<file path="src/rtl/contador_mod_n.sv">
// Modulo-N up/down counter with synchronous load (clamped), terminal count and wrap/load-error pulses.
// Optional saturation mode enabled by defining CONTADOR_SAT_EN (adds the sat input).
module contador_mod_n #(
    parameter int WIDTH  = 4,
    parameter int MODULO = 14
) (
    input  logic             clk,
    input  logic             rst_n,
    input  logic             en,
    input  logic             up,
    input  logic             load,
`ifdef CONTADOR_SAT_EN
    input  logic             sat,
`endif
    input  logic [WIDTH-1:0] d,
    output logic [WIDTH-1:0] q,
    output logic             tc,
    output logic             wrap,
    output logic             load_err
);

    generate
        if (MODULO < 2 || MODULO > (2 ** WIDTH)) begin : g_bad_modulo
            $error("contador_mod_n: MODULO must lie in 2..2**WIDTH");
        end
    endgenerate

    localparam logic [WIDTH-1:0] Q_MAX   = WIDTH'(MODULO - 1);
    localparam logic [WIDTH-1:0] ONE     = WIDTH'(1);
    // One extra bit so MODULO == 2**WIDTH is representable for the range check.
    localparam logic [WIDTH:0]   MOD_EXT = (WIDTH + 1)'(MODULO);

    logic             sat_i;
    logic [WIDTH-1:0] q_nxt;
    logic             wrap_nxt;
    logic             load_err_nxt;
    logic             at_max;
    logic             at_min;

`ifdef CONTADOR_SAT_EN
    assign sat_i = sat;
`else
    assign sat_i = 1'b0;
`endif

    assign at_max = (q == Q_MAX);
    assign at_min = (q == '0);
    assign tc     = en & ((up & at_max) | (~up & at_min));

    always_comb begin
        q_nxt        = q;
        wrap_nxt     = 1'b0;
        load_err_nxt = 1'b0;
        if (load) begin
            if ({1'b0, d} >= MOD_EXT) begin
                q_nxt        = Q_MAX;
                load_err_nxt = 1'b1;
            end else begin
                q_nxt = d;
            end
        end else if (en) begin
            if (tc) begin
                // At the terminal value: either hold (saturating) or wrap to the other end.
                if (!sat_i) begin
                    q_nxt    = up ? '0 : Q_MAX;
                    wrap_nxt = 1'b1;
                end
            end else begin
                q_nxt = up ? (q + ONE) : (q - ONE);
            end
        end
    end

    always_ff @(posedge clk) begin
        if (!rst_n) begin
            q        <= '0;
            wrap     <= 1'b0;
            load_err <= 1'b0;
        end else begin
            q        <= q_nxt;
            wrap     <= wrap_nxt;
            load_err <= load_err_nxt;
        end
    end

endmodule

</file>
<file path="config.mk">
export PLATFORM = ihp-sg13g2
export DESIGN_NAME = contador_mod_n
export DESIGN_NICKNAME = d
export VERILOG_FILES = /design/src/rtl/contador_mod_n.sv
export SDC_FILE = /design/constraint.sdc
export NUM_CORES = 1
export LEC_CHECK = 0
export BUFFER_PORTS_ARGS = -buffer_cell sg13g2_buf_2
export CAP_MARGIN = 40
export CORE_AREA = 20 20 83 86
export CTS_BUF_LIST = sg13g2_buf_4
export DETAILED_ROUTE_END_ITERATION = 16
export DIE_AREA = 0 0 103 106
export HOLD_SLACK_MARGIN = 0.03
export PLACE_DENSITY_LB_ADDON = 0.15
export SYNTH_ARGS = -nofsm -noshare
export SYNTH_HDL_FRONTEND = slang
export SYNTH_SLANG_ARGS = --single-unit
</file>
<file path="constraint.sdc">
create_clock -name clk -period 1.75 [get_ports clk]
set_input_delay 0.35 -clock clk [delete_from_list [all_inputs] [get_ports clk]]
set_output_delay 0.35 -clock clk [all_outputs]
set_load 0.01 [all_outputs]
</file>
==> results_dict.tcl <==
set metrics [dict create \
    area_growth_syn_to_layout_pct 26.1 \
    rows 16 \
    nets 87 \
    fin_crit_sh_pct 70.2 \
    first_iter_violations 29 \
    post_dp_cell_area_um2 922 \
    routabilityCongestion 0.520 \
    max-vdd-ir-drop_mv 1.15 \
    cts_sinks 6 \
    power_uw 359 \
    ys_types 22 \
    drt_first_pass_iters 4 \
    die_w_um 103 \
    dp_hpwl_mm 1.39 \
    crit_path_end_kind "output port" \
    finClkSkew_ns 0.00329 \
    drv_slew 0 \
    netlist_area_um2 766 \
    grt_pass1_wl_mm 2.58 \
    vias 414 \
    grt_use_total_pct 2.31 \
    cts_hold_buf 0 \
    cp.arrival_ns 0.88 \
    grt_max_degree 9 \
    grt_setup_unrepaired "no" \
    die_area_um2 10900 \
    setup_tns_ns 0 \
    slew_headroom_pct 92.0 \
    maxCapViolations 0 \
    tap-cell-count 0 \
    clock_latency_ns 0.16 \
    overflow 0 \
    port_buffers 15 \
    wl_per_cell_um 21.9 \
    period_needed_ns 1.23 \
    post_cts_resized 0 \
    start_util_pct 20.3 \
    fmax_mhz 814 \
    start_kind "input pin" \
    cts_max_path_buffers 2 \
    fp.coreArea_um2 3770 \
    worstPathMaxFanout 7 \
    yosys-top-cells-area "dfrbpq_1 38%, o21ai_1 9.5%, xnor2_1 5.7%" \
    power.leakage_nw 177 \
    worst_slew_pin_slew_ns 0.201 \
    synth_top_cell_area_share_pct 38.4 \
    final_area_um2 965 \
    path_clk_slew_ns 0.03 \
    drv_fanout 0 \
    via_per_inst 5.45 \
    ioPinCount 16 \
    htreeDepth 1 \
    ys_ff_latch 6 \
    hp-class "input pin to register" \
    diodes 0 \
    required_ns 1.40 \
    synth.avg_cell_area_um2 14.4 \
    power_density_nw_per_um2 372 \
    grt_pass1_vias 419 \
    drc_errors 0 \
    status "completed" \
    hold_violations 0 \
    cts_inserted_buffers 3 \
    ys_seq_area_share_pct 38.4 \
    synthCells 53 \
    final_layout_size_suffix_gt1_share_pct 23.7 \
    cts_setup_buffers 0 \
    drtAntennaViolNets 0 \
    ys_warn_count 1 \
    crit_type "input pin to output port" \
    antenna_found_initial 0 \
    routed_wl_mm 1.66 \
    cts_tree "built" \
    cts-root-buf "buf_4" \
    setup_viol 0 \
    yosys.area.top_type "dfrbpq_1" \
    fp.dieH_um 106 \
]
==> where the power goes <==
group | total (mW) | switching, mW | internal, mW
registers | 0.204 | 0.00769 | 0.196
clock network | 0.0950 | 0.0324 | 0.0624
logic | 0.0601 | 0.0313 | 0.0288
total | 0.359 | 0.0714 | 0.287
==> final timing paths <==
path                            startpoint       end  slack (ns)  cells past startpoint
worst min register to register        q[2]      q[2]        0.44                      2
worst min-delay path                 rst_n  load_err        0.38                      2
worst max register to register        q[2]      q[1]        0.78                      4
worst max-delay path                    up        tc        0.52                      5
==> cell type report <==
type	instances	area (µm²)
Sequential cell	6	294
Clock buffer	3	43.5
Multi-Input combinational cell	39	408
Tie cell	6	43.5
Fill cell	274	2810
Timing Repair Buffer	16	143
Inverter	6	32.7
==> per-layer routing <==
metal	wire, µm	track usage (%)
Metal5	0	0
Metal4	25	0
Metal3	915	4.38
Metal2	720	4.92
==> through the flow <==
step	util, %	hold WS, ns	setup WS (ns)	instances
4_1_cts	25.6	0.379	0.524	76
5_1_grt	25.6	0.384	0.475	76
3_5_place_dp	24.4	0.421	0.526	73
2_1_floorplan	-	0.385	0.735	58
3_3_place_gp	24.4	0.433	0.549	73
6_report	25.6	0.380	0.522	76
==> worst max-delay path: stages <==
cell and delay (ns):
buf_2 0.09, and4_1 0.10, o21ai_1 0.19, inv_1 0.06, buf_2 0.09
==> sequential cells by signal, indices dropped and copies added, names as in the netlist <==
| name | cells |
|---|---|
| wrap | 1 |
| q | 4 |
| load_err | 1 |
==> layout by cell type (no fill, tap or decap) <==
cell | synthesis | layout
a21oi_1 | 1 | 1
a221oi_1 | 2 | 2
a22oi_1 | 1 | 1
and2_1 | 3 | 3
and3_1 | 1 | 1
and4_1 | 2 | 2
buf_1 | 0 | 1
buf_2 | 0 | 15
buf_4 | 0 | 3
dfrbpq_1 | 6 | 6
inv_1 | 6 | 6
mux2_1 | 1 | 1
nand2_1 | 1 | 1
nand2b_1 | 1 | 1
nand3_1 | 2 | 2
nor2_1 | 5 | 5
nor2b_1 | 2 | 2
nor3_1 | 2 | 2
nor4_1 | 1 | 1
o21ai_1 | 8 | 8
or2_1 | 1 | 1
tiehi | 1 | 6
xnor2_1 | 3 | 3
xor2_1 | 2 | 2
==> cell usage after synthesis <==
| cell | count |
|---|---|
| a221oi_1 | 2 |
| tiehi | 1 |
| xnor2_1 | 3 |
| o21ai_1 | 8 |
| a21oi_1 | 1 |
| nand2b_1 | 1 |
| nor3_1 | 2 |
| nor4_1 | 1 |
| dfrbpq_1 | 6 |
| buf_8 | 1 |
| and2_1 | 3 |
| nor2_1 | 5 |
| a22oi_1 | 1 |
| or2_1 | 1 |
| nor2b_1 | 2 |
| inv_1 | 6 |
| nand3_1 | 2 |
| and3_1 | 1 |
| and4_1 | 2 |
| nand2_1 | 1 |
| xor2_1 | 2 |
| mux2_1 | 1 |
==> kinds of logic after synthesis <==
family | synth area share (%)
AND/OR/NAND/NOR | 25.6
AO/OA/AOI/OAI | 15.9
buffers and inverters | 7.35
flip-flops | 38.4
XOR/XNOR | 9.48
multiplexers | 2.37
other | 0.948
Note: power is estimated with default switching activity, not from simulation.
